File: src/rtl/router_pkg.sv
// Shared types and constants for the 1x3 router ingress path.
package router_pkg;

  typedef enum logic [2:0] {
    DECODE,
    WAIT_EMPTY,
    LOAD_FIRST,
    LOAD_DATA,
    LOAD_PARITY,
    CHECK
  } state_e;

  localparam logic [1:0] ADDR_INVALID = 2'b11;
  localparam int         NUM_PORTS    = 3;
  localparam int         LEN_W        = 6;

  function automatic logic [NUM_PORTS-1:0] port_onehot(input logic [1:0] addr);
    case (addr)
      2'd0:    port_onehot = 3'b001;
      2'd1:    port_onehot = 3'b010;
      2'd2:    port_onehot = 3'b100;
      default: port_onehot = 3'b000;
    endcase
  endfunction

endpackage

File: src/rtl/router_parity_acc.sv
// Running XOR parity accumulator (load / update / clear).
// Exists only when ROUTER_PARITY_CHECK_EN is defined.
`ifdef ROUTER_PARITY_CHECK_EN
module router_parity_acc #(
  parameter int DATA_W = 8
) (
  input  logic              clk,
  input  logic              rstn,
  input  logic              i_load,
  input  logic              i_update,
  input  logic              i_clear,
  input  logic [DATA_W-1:0] i_data,
  output logic [DATA_W-1:0] o_parity
);

  logic [DATA_W-1:0] r_acc;

  always_ff @(posedge clk or negedge rstn) begin
    if (!rstn) begin
      r_acc <= '0;
    end else if (i_clear) begin
      r_acc <= '0;
    end else if (i_load) begin
      r_acc <= i_data;
    end else if (i_update) begin
      r_acc <= r_acc ^ i_data;
    end
  end

  assign o_parity = r_acc;

endmodule
`endif

File: src/rtl/router_ingress.sv
// Router ingress: decodes the header, writes header/payload/parity into the selected FIFO.
// Build option ROUTER_PARITY_CHECK_EN adds the parity-mismatch term to err.
module router_ingress
  import router_pkg::*;
#(
  parameter int DATA_W = 8
) (
  input  logic                 clk,
  input  logic                 rstn,
  input  logic                 pkt_valid,
  input  logic [DATA_W-1:0]    data_in,
  input  logic [NUM_PORTS-1:0] fifo_full,
  input  logic [NUM_PORTS-1:0] fifo_empty,
  output logic                 busy,
  output logic [NUM_PORTS-1:0] write_enb,
  output logic                 lfd_state,
  output logic [DATA_W-1:0]    dout,
  output logic                 err
);

  state_e            r_state;
  state_e            w_next;
  logic [DATA_W-1:0] r_header;
  logic [1:0]        r_addr;
  logic [LEN_W-1:0]  r_len;
  logic [LEN_W-1:0]  r_count;
  logic              r_err;

  logic [1:0]        w_dest;
  logic [3:0]        w_full_pad;
  logic [3:0]        w_empty_pad;
  logic              w_full_sel;
  logic              w_empty_sel;
  logic              w_empty_dest;
  logic              w_accept;
  logic              w_wr;
  logic              w_pay_wr;
  logic              w_err_next;

  // Padding the flag vectors to 4 entries keeps the 2-bit index in range;
  // address 3 is never latched, so the pad values are never used.
  assign w_dest       = data_in[1:0];
  assign w_full_pad   = {1'b1, fifo_full};
  assign w_empty_pad  = {1'b0, fifo_empty};
  assign w_full_sel   = w_full_pad[r_addr];
  assign w_empty_sel  = w_empty_pad[r_addr];
  assign w_empty_dest = w_empty_pad[w_dest];
  assign w_accept     = (r_state == DECODE) && pkt_valid && (w_dest != ADDR_INVALID);

  always_comb begin
    w_next    = r_state;
    busy      = 1'b0;
    w_wr      = 1'b0;
    w_pay_wr  = 1'b0;
    lfd_state = 1'b0;
    dout      = '0;
    case (r_state)
      DECODE: begin
        if (w_accept) w_next = w_empty_dest ? LOAD_FIRST : WAIT_EMPTY;
      end
      WAIT_EMPTY: begin
        busy = 1'b1;
        if (w_empty_sel) w_next = LOAD_FIRST;
      end
      LOAD_FIRST: begin
        // Header is held here rather than dropped if the FIFO reports full.
        busy      = 1'b1;
        dout      = r_header;
        lfd_state = ~w_full_sel;
        if (!w_full_sel) begin
          w_wr   = 1'b1;
          w_next = LOAD_DATA;
        end
      end
      LOAD_DATA: begin
        busy = w_full_sel;
        dout = data_in;
        if (!pkt_valid) begin
          w_next = LOAD_PARITY;
        end else if (!w_full_sel) begin
          w_wr     = 1'b1;
          w_pay_wr = 1'b1;
        end
      end
      LOAD_PARITY: begin
        busy = w_full_sel;
        dout = data_in;
        if (!w_full_sel) begin
          w_wr   = 1'b1;
          w_next = CHECK;
        end
      end
      CHECK: begin
        busy   = 1'b1;
        w_next = DECODE;
      end
      default: w_next = DECODE;
    endcase
  end

  assign write_enb = w_wr ? port_onehot(r_addr) : '0;

`ifdef ROUTER_PARITY_CHECK_EN
  logic [DATA_W-1:0] w_parity;
  logic [DATA_W-1:0] r_rx_parity;
  logic              w_par_wr;

  assign w_par_wr = (r_state == LOAD_PARITY) && !w_full_sel;

  router_parity_acc #(
    .DATA_W (DATA_W)
  ) u_parity_acc (
    .clk      (clk),
    .rstn     (rstn),
    .i_load   (w_accept),
    .i_update (w_pay_wr),
    .i_clear  (r_state == CHECK),
    .i_data   (data_in),
    .o_parity (w_parity)
  );

  always_ff @(posedge clk or negedge rstn) begin
    if (!rstn) begin
      r_rx_parity <= '0;
    end else if (w_par_wr) begin
      r_rx_parity <= data_in;
    end
  end

  assign w_err_next = (w_parity != r_rx_parity) | (r_count != r_len);
`else
  assign w_err_next = (r_count != r_len);
`endif

  always_ff @(posedge clk or negedge rstn) begin
    if (!rstn) begin
      r_state  <= DECODE;
      r_header <= '0;
      r_addr   <= '0;
      r_len    <= '0;
      r_count  <= '0;
      r_err    <= 1'b0;
    end else begin
      r_state <= w_next;
      if (w_accept) begin
        r_header <= data_in;
        r_addr   <= w_dest;
        r_len    <= data_in[LEN_W+1:2];
        r_count  <= '0;
        r_err    <= 1'b0;
      end
      // Count is LEN_W bits and wraps on oversize packets, which the length check then sees.
      if (w_pay_wr) r_count <= r_count + 1'b1;
      if (r_state == CHECK) r_err <= w_err_next;
    end
  end

  assign err = r_err;

endmodule

File: config.mk
export PLATFORM = ihp-sg13g2
export DESIGN_NAME = router_ingress
export DESIGN_NICKNAME = d
export VERILOG_FILES = /design/src/rtl/router_pkg.sv /design/src/rtl/router_parity_acc.sv /design/src/rtl/router_ingress.sv
export SDC_FILE = /design/constraint.sdc
export NUM_CORES = 1
export LEC_CHECK = 0
export ABC_AREA = 1
export BUFFER_PORTS_ARGS = -buffer_cell sg13g2_buf_4
export CAP_MARGIN = 20
export CORE_ASPECT_RATIO = 1.1
export CORE_MARGIN = 20
export CORE_UTILIZATION = 52
export CTS_CLUSTER_DIAMETER = 150
export DETAILED_ROUTE_END_ITERATION = 10
export MAX_ROUTING_LAYER = Metal4
export PLACE_DENSITY = 0.81
export SLEW_MARGIN = 20
export SYNTH_ARGS = -nofsm -noshare
export SYNTH_HDL_FRONTEND = slang
export SYNTH_SLANG_ARGS = --single-unit
File: constraint.sdc
create_clock -name clk -period 1.1 [get_ports clk]
set_clock_uncertainty 0.1 [all_clocks]
set_input_delay 0.22 -clock clk [delete_from_list [all_inputs] [get_ports clk]]
set_output_delay 0.22 -clock clk [all_outputs]
set_load 0.01 [all_outputs]
* After elaboration in Yosys (flattened, before gate mapping) *
Cells that the tools add are included.

operators by class
  reduce and logical (&&, ||, !) cells = 10
  eq/ne operators = 14
  bitwise gates (word level) = 1
  $add $sub $neg = 1
  muxes and demuxes = 26
  $lt $le $gt $ge = 2
  multiply operators = 0
  div/mod/pow operators = 0
  shifts and indexed selects = 0

operators with widths
  kind                                                                   number
  3-bit 2-to-1 mux                                                       6
  8-bit case mux with 2 select lines                                     1
  3-bit case mux with 5 select lines                                     1
  6-bit 2-to-1 mux                                                       2
  2-bit inequality test (second input constant)                          6
  1-bit 2-to-1 mux                                                       9
  3-bit case mux with 3 select lines                                     1
  6-bit by 1-bit adder with 6-bit output (second input constant)         1
  1-bit binary-select mux with 2-bit select                              3
  3-bit by 2-bit == test with 1-bit output (second input constant)       2
  3-bit == test (second input constant)                                  2
  2-bit by 3-bit < comparator with 1-bit output (second input constant)  2
  6-bit inequality test                                                  1
  5-bit AND reduction                                                    1
  1-bit case mux with 2 select lines                                     2
  2-bit nonzero test                                                     2
  2-bit OR reduction                                                     2
  3-bit by 1-bit == test with 1-bit output (second input constant)       1
  3-bit logical NOT                                                      1
  3-bit OR reduction                                                     1
  2-bit by 1-bit == test with 1-bit output (second input constant)       1
  2-bit == test (second input constant)                                  1
  1-bit logical AND                                                      2
  2-bit logical NOT                                                      1
  other kinds (2)                                                        2

storage, ports and cells
  bits in read-only memories = 0
  flip-flop bits (word level) = 26
  memories = 0
  latch bits = 0
  word-level logic and storage cells = 60
  memory bits (writable) = 0
  input port bits = 17

* Logic depth before layout (Yosys ltp) *
Gate-level depths: netlist of the first run.

  depth in word-level cells = 6
  depth in mapped cells = 9
  depth with buffers taken out = 9

* Least setup slack after synthesis of the first run *
No wires, ideal clock.

  kind = register to output
  start = register, netlist name r_header[1]
  end = output port write_enb[0]
  path buffers = 0
  arrival = 0.724 ns
  slack = 0.056 ns
  stages on the path, launching flop included = 8
  cell sequence = dfrbpq_1 > inv_8 > nor2_2 > nand2_2 > nand2_2 > nand2_2 > a21o_1 > nor2b_1

RTL lines
  item       RTL line              RTL
  to (decl)  router_ingress.sv:15  output logic [NUM_PORTS-1:0] write_enb,

* Worst setup path in the final report of the first run *
  start = register r_state[2]
  end = output port dout[5]

on the way
  word-level cells in the longest chain between the ends = 3

RTL lines
  item                                                                       RTL line               RTL
  from (decl)                                                                router_ingress.sv:21   state_e r_state;
  from (signal assigned)                                                     router_ingress.sv:144  r_state <= w_next;
  3-bit == test or 3-bit by 2-bit == test with 1-bit output (tied branches)  router_ingress.sv:57   case (r_state)
  2-bit OR reduction (no line)                                               -
  8-bit case mux with 2 select lines *                                       router_ingress.sv:57
  to (decl)                                                                  router_ingress.sv:17   output logic [DATA_W-1:0] dout,

Every way passes the cells marked *; elsewhere a longest branch is shown, timed or not.

==> results by group, run 1 <==
Status
  – Run status: finished, violations left
  – Violated checks: setup timing

Critical path
  – Reg-to-Reg Start: r_header[1]$_DFFE_PN0P_
  – Cell-by-cell trace of the critical path: inv_2 > nand3_1 > nand2_2 > buf_8 > nand2_1 > o21ai_1 > buf_4
  – Type of the worst setup path: register to primary output
  – Flop-to-flop setup slack: -0.12 ns
  – Maximum net fanout on the critical path: 8
  – Crit path from: r_state[2]$_DFFE_PN0P_
  – Endpoint of the worst-slack reg-to-reg timing path: r_count[3]$_DFFE_PN0P_
  – Kind of end point of the critical path: primary output
  – Worst Setup Start Kind: register
  – Data arrival at the endpoint of the critical path: 1.03 ns
  – Delay contributed by the slowest stage of the critical path: 0.22 ns
  – Top Family by Delay on Critical Path: simple AND/OR/NAND/NOR gates
  – Req. time, crit path: 0.78 ns
  – Worst r2r path cells: 11
  – Highest-delay cell along the critical path: dfrbpq_2
  – Crit path buffers/inverters: 3

Timing
  – Headroom to the max-slew limit: 0.915
  – Max-fanout violation count: 0
  – Unrepaired setup endpoints after global routing: true
  – Final Cycle Share: 1.23
  – Final Hold Violating Endpoints: 0
  – Final critical delay including setup and external delays: 1.35 ns
  – Endpoints failing setup: 23
  – Setup ws final: -0.251 ns
  – Max-slew violation count: 0
  – Worst hold slack across all endpoints: about 0.097 ns
  – Slew of the pin with the lowest slew margin: ~0.21 ns
  – Max Freq: 740 MHz

Min path
  – Hold depth: 3
  – Source of the worst hold timing path: data_in[7]
  – Hold Path End: r_header[7]$_DFFE_PN0P_
  – Worst min-delay path class: input port to register

Clock network
  – Number of buffers created by CTS: 5
  – Maximum root-to-sink buffer count: 2
  – Cell at the root of the clock tree: buf_2
  – Clock-pin slew of the registers on the worst-case setup and hold paths: 0.06 ns
  – Total clock sinks: 18
  – CTS tree: done
  – H-Tree Depth: 2
  – Latest clock arrival within the worst-skew pair: 0.18 ns
  – Number of hold-repair buffers added at the cts stage: 0

Global route
  – Tot GR Track Use: 0.0920
  – Initial antenna violation count: 0
  – Gr ovfl total: 0
  – Pin count of the biggest net entering global routing: 9
  – Number of global-route vias before repair: 1,436
  – Global-route wire length before repair: 8420 um

Floorplanning
  – Top-Level Pins: 31
  – Tap cell count: 0
  – Starting Density: 0.569
  – Overall die height: 110 um
  – Width of the die: ~100 um
  – Floorplan core area: just over 4000 um2
  – Die area: 11,300 um2
  – Core Rows: 17

Logic synthesis
  – Sequential fraction of the synthesis area: 0.384
  – Area leader, netlist: dfrbpq_1
  – Fraction of post-synthesis cell area in the top cell type by area: 0.384
  – Syn. warnings: 1
  – Number of distinct standard cells referenced by the synthesized netlist: 23
  – Mapped Avg Cell Area: around 12 um2
  – Synthesized flop and latch total: 18
  – Post-synthesis net count: about 210
  – Number of standard cells after synthesis: 191
  – Leading post-synthesis cells by cell area: dfrbpq_1 (38%), nand2_1 (20%), nor2_1 (6.9%)
  – Netlist area before placement: between 2000 and 2500 um2

Drt
  – Routed wire length: 5510 um
  – TritonRoute pass-1 iters: 4
  – Iter 0 DRT Violations: 70
  – Wire length per cell after detailed routing: 19.7 um
  – Via density per instance: 5.30
  – Number of vias after detailed routing: about 1.5k
  – Detailed-route DRC error count: 0
  – Final antenna-violating net count: 0

Cells and area
  – Layout overhead on the synthesized area: 45.9%
  – Filler Cell Count: 168
  – Share of final-layout standard cells stronger than drive strength 1: 0.304
  – Most common library cell in the layout ignoring fill and taps: nand2_1
  – Final Net Count: 297
  – Finished Core Util: 0.830
  – Final standard cell count with taps included and fillers excluded: 280
  – Top library cells by usage in the layout, fill and taps aside: nand2_1 (53), buf_1 (41), buf_4 (30), inv_1 (21), o21ai_1 (17)
  – # diodes: 0

Placement
  – Weighted congestion reported at the end of routability-driven placement: 0.660
  – # port buffers: 30
  – Placed wire-length estimate after detailed placement: 4070 um
  – # placed instances: 253

Power and ir drop
  – Leakage power: 71.3 nW
  – Final Total Pwr: 0.00355 W
  – Worst supply voltage drop on vdd: 14.6 mV
  – Power per cell area: 1060 nW/um2

Run
  – Max capacitance violation total: 0
-- repair_timing --
action	4_1_cts	5_1_grt
pin swaps	6	9
gates resized for setup	23	14
setup endpoints to repair	29	30
setup buffers	12	10
-- cells in the mapped netlist --
cell and count:
nand2_1 63, inv_1 22, nor2_1 22, dfrbpq_1 18, o21ai_1 17, nand3_1 12
nor2b_1 5, a21oi_1 4, nor2_2 4, nor3_1 4, xnor2_1 4, nand2_2 3
nand2b_1 3, a21o_1 1, a221oi_1 1, buf_8 1, inv_2 1, inv_4 1
inv_8 1, nand3b_1 1, nand4_1 1, nor3_2 1, nor4_1 1
-- worst max path at each step --
stage                    to  slack [ns]  cells past startpoint
6_report            dout[5]       -0.25                      7
5_1_grt             dout[5]       -0.34                      7
4_1_cts             dout[5]       -0.21                      6
3_5_place_dp        dout[5]       -0.06                      7
3_3_place_gp   write_enb[1]       -0.05                      8
2_1_floorplan  write_enb[0]        0.06                      7
-- report_power, final --
part	internal, W	total (W)	switching [W]
Clock	0.0000959	0.000240	0.000144
Sequential	0.00121	0.00136	0.000145
Combinational	0.000977	0.00195	0.000972
Total	0.00229	0.00355	0.00126
-- per-stage QoR --
stage / setup TNS [ns] / area (um2) / setup slack (ns)
6_report: -3.53 / 3350 / -0.251
5_1_grt: -5.20 / 3350 / -0.341
4_1_cts: -2.67 / 3210 / -0.212
3_5_place_dp: -0.721 / 2990 / -0.0639
3_3_place_gp: -0.502 / 2990 / -0.0494
2_1_floorplan: 0 / 2300 / 0.0557
-- logic make-up after synthesis --
family                    count (synthesis)  synth area share
AOI/OAI and AO/OA                        23            0.0947
xor gates and xnor gates                  4            0.0253
buffers and inverters                    26            0.0781
DFF                                      18             0.384
and+or+nand+nor                         120             0.418
-- registers in the layout (all words and copies together) (netlist names) --
register	cells
err	1
r_count	6
r_header	8
r_state	3
-- tightest hold or removal path, delay by kind of cell --
family,cells,cell delay [ns]
buffers and inverters,1,0.06
and+or+nand+nor,1,0.04
AOI/OAI and AO/OA,1,0.04
-- final cells by class --
type / instances / area (um2) / area share
clock buffers: 5 / 45.4 / 0.0135
flip-flops and latches: 18 / 891 / 0.266
inverters: 25 / 161 / 0.0482
repair buffers: 83 / 929 / 0.277
clock inverters: 2 / 10.9 / 0.00325
multi-input cells: 147 / 1320 / 0.392
-- per-layer routing --
layer,wire (um),track usage
Metal2,3020,0.166
Metal3,2340,0.106
Metal4,155,0
Metal5,0,-
(Power assumes the default switching activity.)
==> run 2: changes to the inputs <==
--- a/config.mk
+++ b/config.mk
@@ -14,7 +14,7 @@
 export CTS_CLUSTER_DIAMETER = 150
 export DETAILED_ROUTE_END_ITERATION = 10
 export MAX_ROUTING_LAYER = Metal4
-export PLACE_DENSITY = 0.81
+export PLACE_DENSITY = 0.77
 export SLEW_MARGIN = 20
 export SYNTH_ARGS = -nofsm -noshare
 export SYNTH_HDL_FRONTEND = slang
==> results by group, run 2 (synthesized netlist as in run 1, its figures left out) <==
Min path
  – Worst min-delay path class: input port to register

Drt
  – Detailed-route DRC error count: 0 (unchanged)
  – Via density per instance: 5.39 (+1.6%)
  – Iter 0 DRT Violations: 140 (+100%)
  – Final antenna-violating net count: 0 (unchanged)
  – Routed wire length: 5650 um (+2.6%)
  – Wire length per cell after detailed routing: 20.6 um (+4.8%)
  – TritonRoute pass-1 iters: 4 (unchanged)
  – Number of vias after detailed routing: 1,476 (-0.54%)

Power and ir drop
  – Leakage power: 72.0 nW (+0.97%)
  – Power per cell area: 1050 nW/um2 (-0.43%)
  – Worst supply voltage drop on vdd: 34.5 mV (+140%)
  – Final Total Pwr: 0.00350 W (-1.5%)

Floorplanning
  – Top-Level Pins: 31 (unchanged)
  – Starting Density: 0.569 (unchanged)
  – Width of the die: 103 um (unchanged)
  – Die area: 11,300 um2 (unchanged)
  – Core Rows: 17 (unchanged)
  – Floorplan core area: 4040 um2 (unchanged)
  – Tap cell count: 0 (unchanged)
  – Overall die height: 110 um (unchanged)

Global route
  – Number of global-route vias before repair: 1,405 (-2.2%)
  – Tot GR Track Use: 0.0986 (+0.00662)
  – Initial antenna violation count: 0 (unchanged)
  – Global-route wire length before repair: 8960 um (+6.5%)
  – Gr ovfl total: 0 (unchanged)
  – Pin count of the biggest net entering global routing: 9 (unchanged)

Critical path
  – Endpoint of the worst-slack reg-to-reg timing path: r_count[2]$_DFFE_PN0P_
  – Flop-to-flop setup slack: -0.12 ns (about the same)
  – Maximum net fanout on the critical path: 4 (-4)
  – Capture point of the critical path: write_enb[2]
  – Kind of end point of the critical path: primary output
  – Worst r2r path cells: 8 (-3)
  – Type of the worst setup path: register to primary output
  – Data arrival at the endpoint of the critical path: 1.09 ns (+0.06 ns)
  – Crit path from: r_header[1]$_DFFE_PN0P_
  – Worst Setup Start Kind: register
  – Reg-to-Reg Start: r_header[0]$_DFFE_PN0P_
  – Req. time, crit path: 0.78 ns (about the same)

Timing
  – Max-fanout violation count: 0 (unchanged)
  – Endpoints failing setup: 20 (-13%)
  – Unrepaired setup endpoints after global routing: true
  – Max Freq: 709 MHz (-4.2%)
  – Max-slew violation count: 0 (unchanged)
  – Final Hold Violating Endpoints: 0 (unchanged)
  – Slew of the pin with the lowest slew margin: 0.151 ns (-0.0609 ns)
  – Final critical delay including setup and external delays: 1.41 ns (+0.0599 ns)
  – Setup ws final: -0.311 ns (-0.0599 ns)
  – Final Cycle Share: 1.28 (+0.0544)
  – Headroom to the max-slew limit: 0.940 (+0.0243)

Run
  – Max capacitance violation total: 0 (unchanged)

Clock network
  – Maximum root-to-sink buffer count: 2 (unchanged)
  – Cell at the root of the clock tree: buf_2
  – Clock-pin slew of the registers on the worst-case setup and hold paths: 0.06 ns (about the same)
  – Total clock sinks: 18 (unchanged)
  – H-Tree Depth: 2 (unchanged)
  – Number of buffers created by CTS: 5 (unchanged)
  – CTS tree: done
  – Latest clock arrival within the worst-skew pair: 0.19 ns (about the same)

Status
  – Run status: finished, violations left
  – Violated checks: setup timing

Cells and area
  – Layout overhead on the synthesized area: 44.4%
  – Share of final-layout standard cells stronger than drive strength 1: 0.303 (-0.000652)
  – Registers with the highest flip-flop counts: r_header (8), r_count (6), r_state (3)
  – Flip-flop count of the largest register after layout: 8 (unchanged)
  – # diodes: 0 (unchanged)
  – Most common library cell in the layout ignoring fill and taps: nand2_1
  – Final Net Count: 291 (-2.0%)
  – Top library cells by usage in the layout, fill and taps aside: nand2_1 (54), buf_1 (33), buf_4 (30), inv_1 (22), nor2_1 (18)
  – Most flop-heavy register: r_header

Placement
  – Placed wire-length estimate after detailed placement: 4130 um (+1.3%)
  – Setup Slack @ Placement: -0.101 ns (-0.0367 ns)
  – Weighted congestion reported at the end of routability-driven placement: 0.671 (+1.7%)
  – # port buffers: 30 (unchanged)
-- run 2: layout make-up --
| class | count | area [um2] |
|---|---|---|
| clock buffers | 5 | 45.4 |
| clock inverters | 2 | 10.9 |
| fillers | 175 | 722 |
| inverters | 25 | 163 |
| multi-input cells | 147 | 1300 |
| flip-flops and latches | 18 | 891 |
| repair buffers | 77 | 904 |
-- run 2: worst min-delay path by stage --
stage                            from                       to  slack [ns]  cells after the start
4_1_cts                    data_in[6]  r_header[6]$_DFFE_PN0P_        0.08                      3
2_1_floorplan  r_count[2]$_DFFE_PN0P_   r_count[2]$_DFFE_PN0P_        0.18                      2
6_report                   data_in[3]  r_header[3]$_DFFE_PN0P_        0.09                      3
3_5_place_dp   r_count[2]$_DFFE_PN0P_   r_count[2]$_DFFE_PN0P_        0.21                      2
5_1_grt                    data_in[7]  r_header[7]$_DFFE_PN0P_        0.07                      3
3_3_place_gp   r_count[2]$_DFFE_PN0P_   r_count[2]$_DFFE_PN0P_        0.20                      2
-- run 2: worst max-delay path: stages, from the launching register on --
cell      delay [ns]
dfrbpq_2        0.23
inv_8           0.03
nor2_2          0.06
nand2_2         0.05
nand2_2         0.05
nand2_2         0.08
a21o_1          0.16
nor2b_1         0.10
buf_4           0.12
-- run 2: metrics by stage --
stage               hold WS (ns)   util  cells  area (um2)  setup TNS (ns)
floorplan                  0.176      -    191        2300               0
global placement           0.201  0.734    251        2970          -0.458
detailed placement         0.210  0.734    251        2970          -0.668
CTS                       0.0793  0.815    282        3290           -3.42
global route              0.0730  0.821    274        3320           -5.15
finish                    0.0898  0.821    274        3320           -3.40
-- run 2: power breakdown --
part | switching [W] | internal [W]
registers | 0.000151 | 0.00121
logic | 0.000941 | 0.000945
clock network | 0.000149 | 0.0000959
total | 0.00124 | 0.00225
-- run 2: timing repair --
action | in CTS | in global routing
hold buffers | 0 | 0
setup buffers | 27 | 5
setup endpoints to repair | 22 | 26
pin swaps | 6 | 12
resized for setup | 20 | 15
-- run 2: per-layer routing --
layer	wire length [um]	GRT usage	vias up
Metal1	-	-	782
Metal2	3280	0.195	652
Metal3	2150	0.0981	42
Metal4	222	0.00339	0
Metal5	0	-	-
==> run 3: changes to the inputs <==
==> constraint.sdc (replaced) <==
create_clock -name clk -period 1.3 [get_ports clk]
set_clock_uncertainty 0.1 [all_clocks]
set_input_delay 0.26 -clock clk [delete_from_list [all_inputs] [get_ports clk]]
set_output_delay 0.26 -clock clk [all_outputs]
set_load 0.01 [all_outputs]
==> results by group, run 3 (synthesized netlist as in run 1, its figures left out) <==
Drt
  – Detailed-route DRC error count: 0 (unchanged)
  – Routed wire length: 5390 um (-4.7%)
  – Final antenna-violating net count: 0 (unchanged)
  – Iter 0 DRT Violations: 91 (-35%)
  – Number of vias after detailed routing: 1,459 (-1.2%)
  – TritonRoute pass-1 iters: 4 (unchanged)
  – Via density per instance: 5.61 (+4.2%)
  – Wire length per cell after detailed routing: 20.7 um (+0.46%)

Timing
  – Slew of the pin with the lowest slew margin: 0.225 ns (+0.0740 ns)
  – Setup ws final: -0.0878 ns (+0.223 ns)
  – Max-fanout violation count: 0 (unchanged)
  – Worst hold slack across all endpoints: 0.127 ns (+0.0375 ns)
  – Final Cycle Share: 1.07
  – Final critical delay including setup and external delays: 1.39 ns
  – Unrepaired setup endpoints after global routing: true
  – Headroom to the max-slew limit: 0.910 (-0.0295)
  – Final Hold Violating Endpoints: 0 (unchanged)
  – Setup TNS: -0.780 ns (+2.62 ns)
  – Max Freq: 721 MHz
  – Endpoints failing setup: 13 (-35%)
  – Max-slew violation count: 0 (unchanged)

Cells and area
  – Registers with the highest flip-flop counts: r_header (8), r_count (6), r_state (3)
  – Most common library cell in the layout ignoring fill and taps: nand2_1
  – Layout overhead on the synthesized area: 36.4%
  – # diodes: 0 (unchanged)
  – Finished Core Util: 0.776 (-0.0454)
  – Share of final-layout standard cells stronger than drive strength 1: 0.258 (-0.0452)
  – Most flop-heavy register: r_header
  – Final Net Count: 277 (-4.8%)
  – Filler Cell Count: 191 (+9.1%)
  – Flip-flop count of the largest register after layout: 8 (unchanged)
  – Layout Cell Area excl Fill: 3140 um2 (-5.5%)
  – Top library cells by usage in the layout, fill and taps aside: nand2_1 (62), buf_4 (31), buf_1 (25), inv_1 (22), nor2_1 (18)

Global route
  – Pin count of the biggest net entering global routing: 9 (unchanged)
  – Global-route wire length before repair: 8530 um (-4.8%)
  – Tot GR Track Use: 0.0935 (-0.00509)
  – Number of global-route vias before repair: 1,415 (+0.71%)
  – Initial antenna violation count: 0 (unchanged)
  – Gr ovfl total: 0 (unchanged)

Status
  – Run status: finished, violations left
  – Violated checks: setup timing

Floorplanning
  – Starting Density: 0.569 (unchanged)
  – Width of the die: 103 um (unchanged)
  – Core Rows: 17 (unchanged)
  – Floorplan core area: 4040 um2 (unchanged)
  – Die area: 11,300 um2 (unchanged)
  – Overall die height: 110 um (unchanged)
  – Top-Level Pins: 31 (unchanged)
  – Tap cell count: 0 (unchanged)

Power and ir drop
  – Leakage power: 78.4 nW (+8.9%)
  – Worst supply voltage drop on vdd: 13.0 mV (-62%)
  – Power per cell area: 898 nW/um2 (-15%)

Clock network
  – Maximum root-to-sink buffer count: 2 (unchanged)
  – Total clock sinks: 18 (unchanged)
  – Latest clock arrival within the worst-skew pair: 0.19 ns (about the same)
  – Cell at the root of the clock tree: buf_2
  – H-Tree Depth: 2 (unchanged)
  – CTS tree: done
  – Number of buffers created by CTS: 5 (unchanged)
  – Clock-pin slew of the registers on the worst-case setup and hold paths: 0.07 ns (about the same)
  – Number of hold-repair buffers added at the cts stage: 0 (unchanged)

Placement
  – Placed wire-length estimate after detailed placement: 4150 um (+0.60%)
  – Weighted congestion reported at the end of routability-driven placement: 0.677 (+0.97%)
  – Placed inst area: 2810 um2 (-5.4%)
  – # port buffers: 30 (unchanged)

Critical path
  – Worst Setup Start Kind: register
  – Type of the worst setup path: register to primary output
  – Data arrival at the endpoint of the critical path: 1.03 ns (-0.06 ns)
  – Req. time, crit path: 0.94 ns (+0.16 ns)
  – Maximum net fanout on the critical path: 7 (+3)
  – Kind of end point of the critical path: primary output

Min path
  – Worst min-delay path class: input port to register

Run
  – Max capacitance violation total: 0 (unchanged)
## run 3: changes by cell type in the layout (fill, tap and decap cells not counted)
cell	change
buf_1	-8
buf_2	-5
buf_4	+1
buf_8	-2
inv_2	+1
inv_4	-1
nand2_1	+8
nand2_2	-8
nor3_1	+2
nor3_2	-2
## run 3: path summary, 6_finish.rpt
kind	start	end	slack, ns	depth (start not counted)
min in group asynchronous	rstn	r_header[6]$_DFFE_PN0P_	0.18	1
worst max register to register	r_header[1]$_DFFE_PN0P_	r_count[3]$_DFFE_PN0P_	0.06	11
worst max-delay path	r_state[2]$_DFFE_PN0P_	write_enb[0]	-0.09	5
max in group asynchronous	rstn	r_header[2]$_DFFE_PN0P_	0.62	2
worst min-delay path	data_in[7]	r_header[7]$_DFFE_PN0P_	0.13	3
worst min register to register	r_count[2]$_DFFE_PN0P_	r_count[2]$_DFFE_PN0P_	0.21	2
## run 3: stage by stage
| stage | instances | worst slack, ns | total power [W] |
|---|---|---|---|
| after floorplan | 191 | 0.216 | 0.00182 |
| after global placement | 232 | 0.0955 | 0.00228 |
| after detailed placement | 232 | 0.0504 | 0.00231 |
| after CTS | 248 | -0.107 | 0.00262 |
| after global routing | 260 | -0.199 | 0.00299 |
| final | 260 | -0.0878 | 0.00282 |
## run 3: timing repair
item,in CTS,in global routing
resized for setup,11,11
setup buffers,9,12
setup endpoints to repair,13,19
pin swaps,5,9
gates cloned,0,0
## run 3: power breakdown
| group | internal (W) | switching (W) |
|---|---|---|
| Combinational | 0.000720 | 0.000737 |
| Clock | 0.0000814 | 0.000134 |
| Sequential | 0.00102 | 0.000119 |
## run 3: worst max-delay path, stage by stage (launching register included)
cell and delay [ns]:
dfrbpq_2 0.24, nor3_2 0.18, nor2_2 0.08, a21o_1 0.16
nor2b_1 0.07, buf_4 0.10
## run 3: layout make-up
cell class,instances,area (um2),area share
flip-flops and latches,18,891,0.284
clock buffers,5,45.4,0.0145
clock inverters,2,10.9,0.00347
inverters,25,160,0.0509
multi-input cells,147,1260,0.402
repair buffers,63,767,0.245
## run 3: routing by layer
layer	track usage	routed length, um	up-vias	part of all wire
Metal1	-	-	757	-
Metal2	0.186	3020	659	0.56
Metal3	0.0946	2150	43	0.40
Metal4	0	222	0	0.041
Metal5	-	0	-	0
